## config.mk

```make
export PLATFORM = ihp-sg13g2
export DESIGN_NAME = my2_fsm_control
export DESIGN_NICKNAME = d
export VERILOG_FILES = /design/src/rtl/my2_fsm_control.sv
export SDC_FILE = /design/constraint.sdc
export NUM_CORES = 1
export LEC_CHECK = 0
export BUFFER_PORTS_ARGS = -buffer_cell sg13g2_buf_2
export CAP_MARGIN = 10
export CELL_PAD_IN_SITES_DETAIL_PLACEMENT = 2
export CELL_PAD_IN_SITES_GLOBAL_PLACEMENT = 2
export CORE_ASPECT_RATIO = 0.5
export CORE_MARGIN = 20
export CORE_UTILIZATION = 31
export CTS_CLUSTER_DIAMETER = 80
export DETAILED_ROUTE_END_ITERATION = 10
export PLACE_DENSITY_LB_ADDON = 0.1
export SLEW_MARGIN = 25
export SYNTH_ARGS = -nofsm -noshare
export SYNTH_HDL_FRONTEND = slang
export SYNTH_SLANG_ARGS = --single-unit
export TNS_END_PERCENT = 50
```

## constraint.sdc

```tcl
create_clock -name CLK -period 1.6 [get_ports CLK]
set_clock_uncertainty 0.2 [all_clocks]
set_input_delay 0.32 -clock CLK [delete_from_list [all_inputs] [get_ports CLK]]
set_output_delay 0.32 -clock CLK [all_outputs]
set_load 0.05 [all_outputs]
```

## src/rtl/my2_fsm_control.sv

```systemverilog
// my2_fsm_control: divides by repeated subtraction on an external datapath (in: start, operands, x, result; out: s, we, a, b, busy, done, err, quotient, remainder)
module my2_fsm_control #(
  parameter logic [31:0] MAX_ITER = 32'hFFFF_FFFF
) (
  input  logic        CLK,
  input  logic        RST_N,
  input  logic        start,
  input  logic [31:0] dividend,
  input  logic [31:0] divisor,
  input  logic        x,
  input  logic [31:0] result,
  output logic        s,
  output logic        we,
  output logic [31:0] a,
  output logic [31:0] b,
  output logic        busy,
  output logic        done,
  output logic        err,
  output logic [31:0] quotient,
  output logic [31:0] remainder
);
  typedef enum logic [2:0] {IDLE, LOAD, SUB, DONE, ERR} state_t;
  state_t state, state_n;
  logic s_n, we_n, busy_n, done_n, err_n, bad_req;
  logic [31:0] a_n, b_n, q_n, r_n;
  assign bad_req = (divisor == '0) | divisor[31] | dividend[31];
  always_comb begin
    state_n = state;
    s_n = s;
    we_n = 1'b0;
    a_n = a;
    b_n = b;
    busy_n = busy;
    done_n = 1'b0;
    err_n = 1'b0;
    q_n = quotient;
    r_n = remainder;
    case (state)
      IDLE: if (start) begin
        if (bad_req) state_n = ERR;
        else begin
          a_n = dividend;
          b_n = ~divisor + 32'd1;
          q_n = '0;
          s_n = 1'b0;
          we_n = 1'b1;
          busy_n = 1'b1;
          state_n = LOAD;
        end
      end
      LOAD: begin
        s_n = 1'b1;
        state_n = SUB;
      end
      SUB: if (!x) begin
        if (quotient == MAX_ITER) state_n = ERR;
        else begin
          q_n = quotient + 32'd1;
          s_n = 1'b1;
          we_n = 1'b1;
        end
      end else begin
        r_n = result;
        state_n = DONE;
      end
      DONE: begin
        done_n = 1'b1;
        busy_n = 1'b0;
        state_n = IDLE;
      end
      ERR: begin
        err_n = 1'b1;
        busy_n = 1'b0;
        state_n = IDLE;
      end
      default: state_n = IDLE;
    endcase
  end
  always_ff @(posedge CLK or negedge RST_N) begin
    if (!RST_N) begin
      state <= IDLE;
      s <= 1'b0;
      we <= 1'b0;
      a <= '0;
      b <= '0;
      busy <= 1'b0;
      done <= 1'b0;
      err <= 1'b0;
      quotient <= '0;
      remainder <= '0;
    end else begin
      state <= state_n;
      s <= s_n;
      we <= we_n;
      a <= a_n;
      b <= b_n;
      busy <= busy_n;
      done <= done_n;
      err <= err_n;
      quotient <= q_n;
      remainder <= r_n;
    end
  end
endmodule

```

Yosys cells after proc, flatten, opt, wreduce, memory -nomap -nowiden
Cells that the tools add are included.

Add/subtract/negate cells: 2. $lt $le $gt $ge: 0. Reductions and logical operators: 12. Multiply operators: 0. Bitwise operators: 4. Mux-type cells: 25. Divide/modulo/power cells: 0. Equal/unequal tests: 10. Shift operators: 0.

Operators with widths (count): 32-bit 2-to-1 mux (4); 32-bit by 1-bit adder with 32-bit output (second input constant) (2); 32-bit case mux with 2 select lines (1); 32-bit equality test (second input constant) (1); 32-bit logical NOT (1); 32-bit inverter (1); 1-bit 2-to-1 mux (12); 3-bit 2-to-1 mux (4); 5-bit AND reduction (2); 3-bit case mux with 3 select lines (1); 2-bit inequality test (second input constant) (4); 3-bit by 2-bit equality test with 1-bit output (second input constant) (2); 3-bit AND reduction (2); 1-bit case mux with 2 select lines (2); 2-bit AND reduction (2); 2-bit nonzero test (2); 3-bit by 1-bit equality test with 1-bit output (second input constant) (1); 3-bit equality test (second input constant) (1); 3-bit logical NOT (1); 3-bit inequality test (second input constant) (1); 1-bit case mux with 3 select lines (1); 3-bit nonzero test (1); 1-bit OR (2); 2-bit OR reduction (1); 1-bit inverter (1).

Memory bits (read-only): 0. Output and inout bits: 133. Latch bits: 0. RAM bits: 0. Logic and storage cells: 63. Input bits: 100. Register bits after elaboration: 136. Memories kept: 0.

Logic depth before layout (Yosys ltp)
Gate-level depths: netlist of the first run.

Word-level depth: 6. Gate-level depth with buffers: 12. Mapped depth without buffers: 7.

Worst setup path after synthesis of the first run
OpenSTA, ideal clock, no wires.

Path kind: register -> register. Start point: register quotient[1]. End point: register quotient[28]. Stages on the path, launching flop included: 10. Period minus slack after synthesis: 1.777 ns. Library setup time: 0.120 ns. Path buffers: 3. Arrival: 1.458 ns. Data required time: 1.280 ns. Path slack: -0.177 ns. Cell sequence: dfrbpq_1 -> nand4_1 -> buf_4 -> nor4_2 -> buf_8 -> nand4_1 -> buf_2 -> o21ai_1 -> nand4_1 -> a21o_1.

Longest elaborated chain between the ends: 4. Elaborated cells between the ends (all ways): 7. Classes of those cells: 1 x add/sub; 2 x eq/ne; 3 x mux; 1 x reduce/logical.

RTL lines: from (decl) (line 19) `output logic [31:0] quotient,`; from (signal assigned) (line 100) `quotient <= q_n;`; 32-bit by 1-bit adder with 32-bit output (line 58) `q_n = quotient + 32'd1;`; 32-bit 2-to-1 mux (line 56) `if (quotient == MAX_ITER) state_n = ERR;`; 32-bit 2-to-1 mux (line 55) `SUB: if (!x) begin`; 32-bit case mux with 2 select lines (line 38) `case (state)`.

Parallel ways exist; a longest one is shown, timed or not. The select of a mux whose other input is x is not followed. A chain may end at the register's enable or synchronous reset.

Worst setup path after layout of the first run
Start point: register quotient[4]. End point: register quotient[28].

The elaborated chain is that of the path after synthesis.

==> results of run 1 <==
through the flow:
stage          cell area (µm²)  utilization  TNS [ns]  power [W]  std cells
3_3_place_gp             15300        0.406    -16.99     0.0125        962
2_1_floorplan            12100            -     -3.50     0.0106        585
6_report                 18500        0.490    -0.365     0.0186       1066
5_1_grt                  18500        0.490     -4.62     0.0193       1066
4_1_cts                  18200        0.483     -1.61     0.0187       1054
3_5_place_dp             15300        0.406    -18.25     0.0126        962
power by group through the flow:
stage               Clock (W)  Sequential (W)  Combinational [W]
detailed placement          0         0.00709            0.00547
finish                0.00603         0.00706            0.00548
global route          0.00628         0.00719            0.00580
CTS                   0.00608         0.00708            0.00553
global placement            0         0.00706            0.00542
floorplan                   0         0.00927            0.00132
area by class of cell:
type | instances | area share
Inverter | 24 | 0.00736
Clock buffer | 53 | 0.122
Sequential cell | 136 | 0.362
Multi-Input combinational cell | 384 | 0.257
Clock inverter | 8 | 0.00236
Timing Repair Buffer | 461 | 0.249
metal layers:
metal	vias to the layer above	routed length (µm)
Metal4	0	280
Metal2	2706	21300
Metal1	3149	-
Metal5	-	0
Metal3	28	12600
cell usage after synthesis (all sizes together):
cell type,count
a21o,3
a21oi,20
a221oi,1
a22oi,11
and2,11
and3,6
and4,2
buf,41
dfrbpq,136
inv,24
mux2,92
nand2,20
nand2b,7
nand3,23
nand3b,4
nand4,18
nor2,29
nor2b,11
nor3,18
nor4,14
o21ai,54
or2,6
or3,3
or4,9
xnor2,15
xor2,7
logic make-up (layout without fill, tap and decap cells):
family	after synthesis	after routing	synth area share
compound gates	89	89	0.0707
xor+xnor	22	22	0.0267
buf+inv	65	546	0.0548
flops	136	136	0.558
mux	92	92	0.140
simple gates	181	181	0.150
state kept, by name, summed over array words and instances, names as in the netlist:
| name | flops |
|---|---|
| state | 3 |
| busy | 1 |
| err | 1 |
| we | 1 |
| s | 1 |
| b | 32 |
| quotient | 32 |
| a | 32 |
| remainder | 32 |
| done | 1 |
worst max-delay path, cell delays in order, from the launching register on:
cell	delay [ns]
dfrbpq_2	0.18
nand4_1	0.15
buf_4	0.12
nor4_2	0.17
buf_8	0.13
nand4_1	0.15
o21ai_1	0.13
nand4_1	0.16
a21o_1	0.14
how the worst max path moves through the flow:
stage / depth (start not counted) / endpoint / startpoint / slack, ns
finish: 8 / quotient[28] / quotient[4] / -0.05
global route: 8 / quotient[28] / quotient[0] / -0.19
CTS: 8 / quotient[28] / quotient[4] / -0.09
detailed placement: 9 / quotient[14] / divisor[15] / -0.26
global placement: 9 / b[13] / divisor[2] / -0.22
floorplan: 11 / quotient[26] / divisor[2] / -0.14
repair_timing:
item | 4_1_cts | 5_1_grt
hold endpoints to repair | 25 | 11
endpoints found under the setup margin | 31 | 41
setup buffers | 6 | 2
hold buffers | 25 | 11
pin swaps | 16 | 8
resized for setup | 24 | 10
==> results.txt, run 1 <==
Crit path arrival time: 1.62 ns
hold path cells: 2
Clock Sinks: 136
Final HPWL DP: 26800 µm
DRC Markers: 0
Worst Setup Start Kind: flop
vias per cell: 5.52
initial antenna violation count: 0
Final WS setup: -0.0456 ns
Final setup viols: 20
Hold EP: a[21]
clk buf depth: 3
Worst Tran Pin Value: 0.291 ns
Buffers on Ports: 232
Mapped Area: 0.0119 mm²
Period minus WS final: 1.65 ns
Final nets: 1156
TAP cells: 0
flops & latches, synth: 136
H-tree depth: 5
Metal2 usage: 0.219
Worst-Skew Late Latency: 0.29 ns
slew margin rel.: 0.884
ant diodes: 0
RSZ-0062 raised after global routing: true
Distinct cells, synth: 37
DRT Wirelength: 34200 µm
TritonRoute pass-1 iters: 4
Crit. End Element: flop
FF-to-FF End: quotient[28]
MaxCap Viol Count: 0
Final Hold Viols: 0
most common cell after layout, fill and taps aside: buf_2
Peak VDD IR: 14.6 mV
most frequent cells in the layout: 256 x buf_2, 138 x buf_1, 118 x dfrbpq_1, 92 x mux2_1, 54 x o21ai_1
Num CTS Buffers: 49
Synth area leader: dfrbpq_1
multi-input logic area: 0.00475 mm²
Via Count: 5883
worst reg-to-reg setup slack: -0.05 ns
Top Usage Layer GRT: Metal2
area of the die: 0.0568 mm²
sw frac: 0.305
Power Internal: 0.0129 W
die height: 179 µm
sw power: 0.00566 W
Clock power frac: 0.325
max-fanout violation count: 1
GR Layer Usage Metal4: 0
outcome: finished, violations left
row cnt: 36
vias in the first global route: 6696
worst flop-to-flop path startpoint: quotient[4]
fin crit share: 1.03
main area contributors after synthesis: dfrbpq_1 56%, mux2_1 14%, o21ai_1 4.1%
Min-Delay Path Class: in2reg
depth of the worst register-to-register path: 8
boundary pin count: 233
Area growth syn-to-layout: 54.7%
clock slew seen by the registers of the worst setup and hold paths: 0.02 ns
crit path kind: reg2reg
Core Region: 0.0378 mm²
fmax: 0.608 GHz
Place WS: -0.259 ns
RePlAce Congestion: 0.544
TritonCTS clock tree: built
Die Span X: 318 µm
Mapped Cells: 585
failing checks: fanout limit, setup timing
initial core utilization: 0.316
maximum fanout along the worst path: 8
WHS: 0.0260 ns
fill cell count: 2325
Post-Syn Nets: 685
DRC violation total after the first TritonRoute iteration: 209
Tot GR Track Use: 0.0780
number of nets with antenna violations after routing: 0
fin. max-slew vios: 0
Cell Pwr Density: 1000 mW/mm²
drt wl/cell: 32.1 µm
Yosys Warn Count: 1
root buffer cell: buf_16
Metal3 Use GR: 0.107
P_leak: 1350 nW
Seq pwr share: 0.380
first-pass GRT wire length: 50500 µm
gr ovfl total: 0
fraction of layout cells with a size suffix above 1: 0.366
Combinational Power Share: 0.295
largest net degree at the start of global routing: 17
register area share after synthesis: 0.558
Post-Syn Area per Cell: 20.4 µm²
share of the synthesized area in the top cell type: 0.558
Sequential cell area: 0.00670 mm²
CP Data Required Time: 1.57 ns
HP Start: dividend[21]
No activity file was read; power rests on OpenSTA's default activity.
==> run 2: changes to the inputs <==
--- a/config.mk
+++ b/config.mk
@@ -7,7 +7,7 @@
 export LEC_CHECK = 0
 export BUFFER_PORTS_ARGS = -buffer_cell sg13g2_buf_2
 export CAP_MARGIN = 10
-export CELL_PAD_IN_SITES_DETAIL_PLACEMENT = 2
+export CELL_PAD_IN_SITES_DETAIL_PLACEMENT = 0
 export CELL_PAD_IN_SITES_GLOBAL_PLACEMENT = 2
 export CORE_ASPECT_RATIO = 0.5
 export CORE_MARGIN = 20
==> results.txt, run 2 (synthesis results as in run 1) <==
outcome: finished, violations left
failing checks: fanout limit, setup timing
Min-Delay Path Class: in2reg
Worst-Skew Late Latency: 0.29 ns (about the same)
root buffer cell: buf_16
TritonCTS clock tree: built
Fin Setup TNS: -0.174 ns (+0.191 ns)
Buffers on Ports: 232 (unchanged)
Worst Setup Start Kind: flop
fin area: 0.0184 mm² (-0.61%)
most common cell after layout, fill and taps aside: buf_2
HP Start: dividend[6]
Cell Pwr Density: 1000 mW/mm² (-0.15%)
TAP cells: 0 (unchanged)
CP Data Required Time: 1.55 ns (-0.02 ns)
Tot GR Track Use: 0.0703 (-0.00770)
Clock Sinks: 136 (unchanged)
Crit path arrival time: 1.59 ns (-0.03 ns)
drt wl/cell: 28.9 µm (-9.8%)
TritonRoute pass-1 iters: 4 (unchanged)
clk buf depth: 3 (unchanged)
Worst path max stage delay: 0.22 ns (+0.04 ns)
initial core utilization: 0.316 (unchanged)
first-pass GRT wire length: 45800 µm (-9.3%)
initial antenna violation count: 0 (unchanged)
number of nets with antenna violations after routing: 0 (unchanged)
Num CTS Buffers: 49 (unchanged)
highest-delay cell along the critical path: and3_2
hold path cells: 2 (unchanged)
fin crit share: 1.02 (-0.00365)
crit-path cells: nand4_1 > buf_2 > nor4_2 > buf_8 > and2_1 > and3_2 > buf_2 > nor3_2 > o21ai_1
slew margin rel.: 0.904 (+0.0203)
ant diodes: 0 (unchanged)
crit path kind: reg2reg
FF-to-FF End: quotient[25]
Final Hold Viols: 0 (unchanged)
vias per cell: 5.44 (-1.4%)
MaxCap Viol Count: 0 (unchanged)
Final HPWL DP: 24300 µm (-9.2%)
boundary pin count: 233 (unchanged)
Worst Tran Pin Value: 0.241 ns (-0.0508 ns)
Final setup viols: 12 (-40%)
DRT Wirelength: 30600 µm (-10%)
die height: 179 µm (unchanged)
area of the die: 0.0568 mm² (unchanged)
vias in the first global route: 6352 (-5.1%)
maximum fanout along the worst path: 8 (unchanged)
Final WS setup: -0.0398 ns (+0.00584 ns)
Via Count: 5762 (-2.1%)
fraction of layout cells with a size suffix above 1: 0.370 (+0.00431)
Peak VDD IR: 21.1 mV (+45%)
cell mode on critical path: buf_2
Final nets: 1151 (-0.43%)
RSZ-0062 raised after global routing: true
largest net degree at the start of global routing: 17 (unchanged)
gr ovfl total: 0 (unchanged)
fmax: 0.610 GHz (+0.36%)
Cell Area, Placed: 0.0153 mm² (unchanged)
DRC violation total after the first TritonRoute iteration: 229 (+9.6%)
H-tree depth: 5 (unchanged)
Die Span X: 318 µm (unchanged)
clock slew seen by the registers of the worst setup and hold paths: 0.02 ns (about the same)
Area growth syn-to-layout: 53.8%
DRC Markers: 0 (unchanged)
Period minus WS final: 1.64 ns (-0.00584 ns)
P_leak: 1370 nW (+1.7%)
Place WS: -0.275 ns (-0.0159 ns)
Finished Core Util: 0.487 (-0.00298)
Crit. End Element: flop
worst reg-to-reg setup slack: -0.04 ns (about the same)
worst flop-to-flop path startpoint: quotient[0]
most frequent cells in the layout: 256 x buf_2, 139 x buf_1, 118 x dfrbpq_1, 92 x mux2_1, 54 x o21ai_1
max-fanout violation count: 1 (unchanged)
depth of the worst register-to-register path: 9 (+1)
row cnt: 36 (unchanged)
fin. max-slew vios: 0 (unchanged)
Hold EP: a[6]
Core Region: 0.0378 mm² (unchanged)
RePlAce Congestion: 0.544 (unchanged)
## run 2: power by group
group | internal [W] | switching [W]
logic | 0.00187 | 0.00354
registers | 0.00656 | 0.000470
clock network | 0.00446 | 0.00154
total | 0.0129 | 0.00555
## run 2: what timing repair did
| action | 4_1_cts | 5_1_grt |
|---|---|---|
| hold buffers | 26 | 4 |
| endpoints found under the hold margin | 26 | 4 |
| setup endpoints to repair | 31 | 42 |
| resized for setup | 13 | 22 |
| pin swaps | 14 | 14 |
| setup buffers | 3 | 7 |
## run 2: critical path, delay by kind of cell, from the launching register on
kind | cells | cell delay, ns
compound gates | 1 | 0.10
buf+inv | 3 | 0.36
flops | 1 | 0.18
simple gates | 5 | 0.66
## run 2: how the worst max path moves through the flow
| stage | startpoint | slack (ns) | endpoint |
|---|---|---|---|
| 2_1_floorplan | divisor[2] | -0.14 | quotient[26] |
| 3_3_place_gp | divisor[2] | -0.22 | b[13] |
| 3_5_place_dp | divisor[15] | -0.27 | quotient[14] |
| 4_1_cts | quotient[6] | -0.1 | quotient[19] |
| 5_1_grt | quotient[4] | -0.19 | quotient[28] |
| 6_report | quotient[0] | -0.04 | quotient[25] |
## run 2: final cells by class
class / count / area, µm²
Timing Repair Buffer: 456 / 4490
Inverter: 24 / 136
Clock buffer: 51 / 2240
Clock inverter: 8 / 43.5
Fill cell: 2170 / 19400
Sequential cell: 136 / 6700
Multi-Input combinational cell: 384 / 4760
## run 2: layer usage
layer	vias to the layer above	track usage	wire, µm	share of wire
Metal1	3140	-	-	-
Metal2	2590	0.189	18400	0.60
Metal3	32	0.103	12000	0.39
Metal4	0	0	200	0.0065
Metal5	-	0	0	0
## run 2: per-stage QoR
stage	hold slack (ns)	total power (W)	std cells
after floorplan	0.148	0.0106	585
after global placement	0.0653	0.0125	962
after detailed placement	0.0688	0.0125	962
after CTS	0.00000946	0.0186	1050
after global routing	0.000649	0.0191	1059
final	0.0271	0.0184	1059
==> run 3: changes to the inputs <==
--- a/config.mk
+++ b/config.mk
@@ -9,12 +9,13 @@
 export CAP_MARGIN = 10
 export CELL_PAD_IN_SITES_DETAIL_PLACEMENT = 0
 export CELL_PAD_IN_SITES_GLOBAL_PLACEMENT = 2
-export CORE_ASPECT_RATIO = 0.5
+export CORE_ASPECT_RATIO = 1.2
 export CORE_MARGIN = 20
 export CORE_UTILIZATION = 31
 export CTS_CLUSTER_DIAMETER = 80
 export DETAILED_ROUTE_END_ITERATION = 10
 export PLACE_DENSITY_LB_ADDON = 0.1
+export SETUP_SLACK_MARGIN = 0.05
 export SLEW_MARGIN = 25
 export SYNTH_ARGS = -nofsm -noshare
 export SYNTH_HDL_FRONTEND = slang
==> results.txt, run 3 (synthesis results as in run 1) <==
Crit. End Element: flop
Crit path arrival time: 1.63 ns (+0.04 ns)
Die Span X: 219 µm (-31%)
P_leak: 1400 nW (+1.9%)
Num CTS Buffers: 49 (unchanged)
crit path kind: reg2reg
RePlAce Congestion: 0.579 (+6.5%)
Buffers on Ports: 232 (unchanged)
worst reg-to-reg setup slack: 0.02 ns (+0.06 ns)
worst flop-to-flop path startpoint: quotient[7]
first-pass GRT wire length: 48400 µm (+5.5%)
Tot GR Track Use: 0.0768 (+0.00655)
TAP cells: 0 (unchanged)
worst setup path end: quotient[10]
Worst Setup SP: quotient[7]
max-fanout violation count: 1 (unchanged)
Metal3 routed WL: 15500 µm (+29%)
WHS: 0.0319 ns (+0.00481 ns)
Clock Sinks: 136 (unchanged)
clk buf depth: 3 (unchanged)
root buffer cell: buf_8
depth of the worst register-to-register path: 8 (-1)
most common cell after layout, fill and taps aside: buf_2
Via Count: 5947 (+3.2%)
Final setup viols: 0 (-12)
fin crit share: 0.990 (-0.0350)
fin. max-slew vios: 0 (unchanged)
non-filler cells, final: 1082 (+2.2%)
gr ovfl total: 0 (unchanged)
Final Hold Viols: 0 (unchanged)
outcome: finished, violations left
Min-Delay Path Class: in2reg
placed cell count: 952 (-1.0%)
total power: 0.0168 W (-8.7%)
Metal2 wire length: 16400 µm (-11%)
Worst Tran Pin Value: 0.273 ns (+0.0325 ns)
fraction of layout cells with a size suffix above 1: 0.350 (-0.0199)
maximum fanout along the worst path: 7 (-1)
Cell Area, Placed: 0.0152 mm² (-1.1%)
DRC Markers: 0 (unchanged)
cell mode on critical path: buf_8
Peak VDD IR: 10.1 mV (-52%)
H-tree depth: 5 (unchanged)
slew margin rel.: 0.891 (-0.0130)
initial core utilization: 0.315 (-0.00121)
crit-path cells: nand4_1 > nor4_2 > buf_8 > nand3_1 > and2_2 > buf_8 > a22oi_1 > o21ai_1
Final HPWL DP: 25400 µm (+4.4%)
ant diodes: 0 (unchanged)
largest net degree at the start of global routing: 17 (unchanged)
Worst Setup Start Kind: flop
Final nets: 1173 (+1.9%)
Area growth syn-to-layout: 50.3%
fin area: 0.0180 mm² (-2.3%)
MaxCap Viol Count: 0 (unchanged)
area of the die: 0.0559 mm² (-1.6%)
Cell Pwr Density: 937 mW/mm² (-6.6%)
failing checks: fanout limit
Period minus WS final: 1.58 ns (-0.0559 ns)
DRT Wirelength: 32400 µm (+5.7%)
highest-delay cell along the critical path: nor4_2
initial antenna violation count: 0 (unchanged)
vias per cell: 5.50 (+1.0%)
most frequent cells in the layout: 257 x buf_2, 135 x buf_1, 118 x dfrbpq_1, 92 x mux2_1, 63 x dlygate4sd3_1
FF-to-FF End: quotient[10]
TritonCTS clock tree: built
Fin Setup TNS: 0 ns (+0.174 ns)
die height: 255 µm (+43%)
number of nets with antenna violations after routing: 0 (unchanged)
DRC violation total after the first TritonRoute iteration: 234 (+2.2%)
TritonRoute pass-1 iters: 4 (unchanged)
Core Region: 0.0379 mm² (+0.38%)
row cnt: 56 (+56%)
Worst-Skew Late Latency: 0.37 ns (+0.08 ns)
Worst path max stage delay: 0.22 ns (about the same)
clock slew seen by the registers of the worst setup and hold paths: 0.03 ns (about the same)
RSZ-0062 raised after global routing: true
CP Data Required Time: 1.64 ns (+0.09 ns)
Metal4 WL: 504 µm (+150%)
drt wl/cell: 29.9 µm (+3.4%)
fmax: 0.631 GHz (+3.5%)
vias in the first global route: 6702 (+5.5%)
boundary pin count: 233 (unchanged)
==> run 3: worst min-delay path by stage <==
stage                start        to  slack (ns)  cells past startpoint
2_1_floorplan     state[2]  state[1]        0.15                      2
3_3_place_gp         a[31]     a[31]        0.07                      1
3_5_place_dp         a[31]     a[31]        0.07                      1
4_1_cts        divisor[30]     b[30]        0.02                      3
5_1_grt        divisor[30]     b[30]        0.02                      3
6_report       divisor[30]     b[30]        0.03                      3
==> run 3: per-stage QoR <==
step,worst slack [ns],utilization
2_1_floorplan,-0.137,-
3_3_place_gp,-0.254,0.400
3_5_place_dp,-0.248,0.400
4_1_cts,0.0242,0.471
5_1_grt,-0.0976,0.474
6_report,0.0162,0.474
==> run 3: layout make-up <==
cell class / instances / area (µm²)
fill: 2192 / 19900
sequential: 136 / 6700
timing repair buffer: 478 / 4820
multi-input combinational: 384 / 4730
clock buffer: 52 / 1530
inverter: 24 / 136
clock inverter: 8 / 43.5
==> run 3: report_power, final <==
part	switching, W	internal (W)
registers	0.000510	0.00655
logic	0.00360	0.00191
clock network	0.00125	0.00300
total	0.00536	0.0115
==> run 3: what timing repair did <==
item,CTS,global route
setup buffers,6,2
gates resized for setup,9,14
hold buffers,63,0
setup endpoints to repair,35,36
pin swaps,17,13
endpoints found under the hold margin,63,0
==> run 3: layer usage <==
| metal | global-route usage | part of all wire |
|---|---|---|
| Metal5 | 0 | 0 |
| Metal4 | 0.00102 | 0.016 |
| Metal3 | 0.131 | 0.48 |
| Metal2 | 0.181 | 0.51 |
==> run 3: worst max-delay path, delay by kind of cell (launching register included) <==
kind            cells  cell delay, ns
compound gates      2            0.14
flops               1            0.18
buf+inv             2            0.25
simple gates        4            0.69
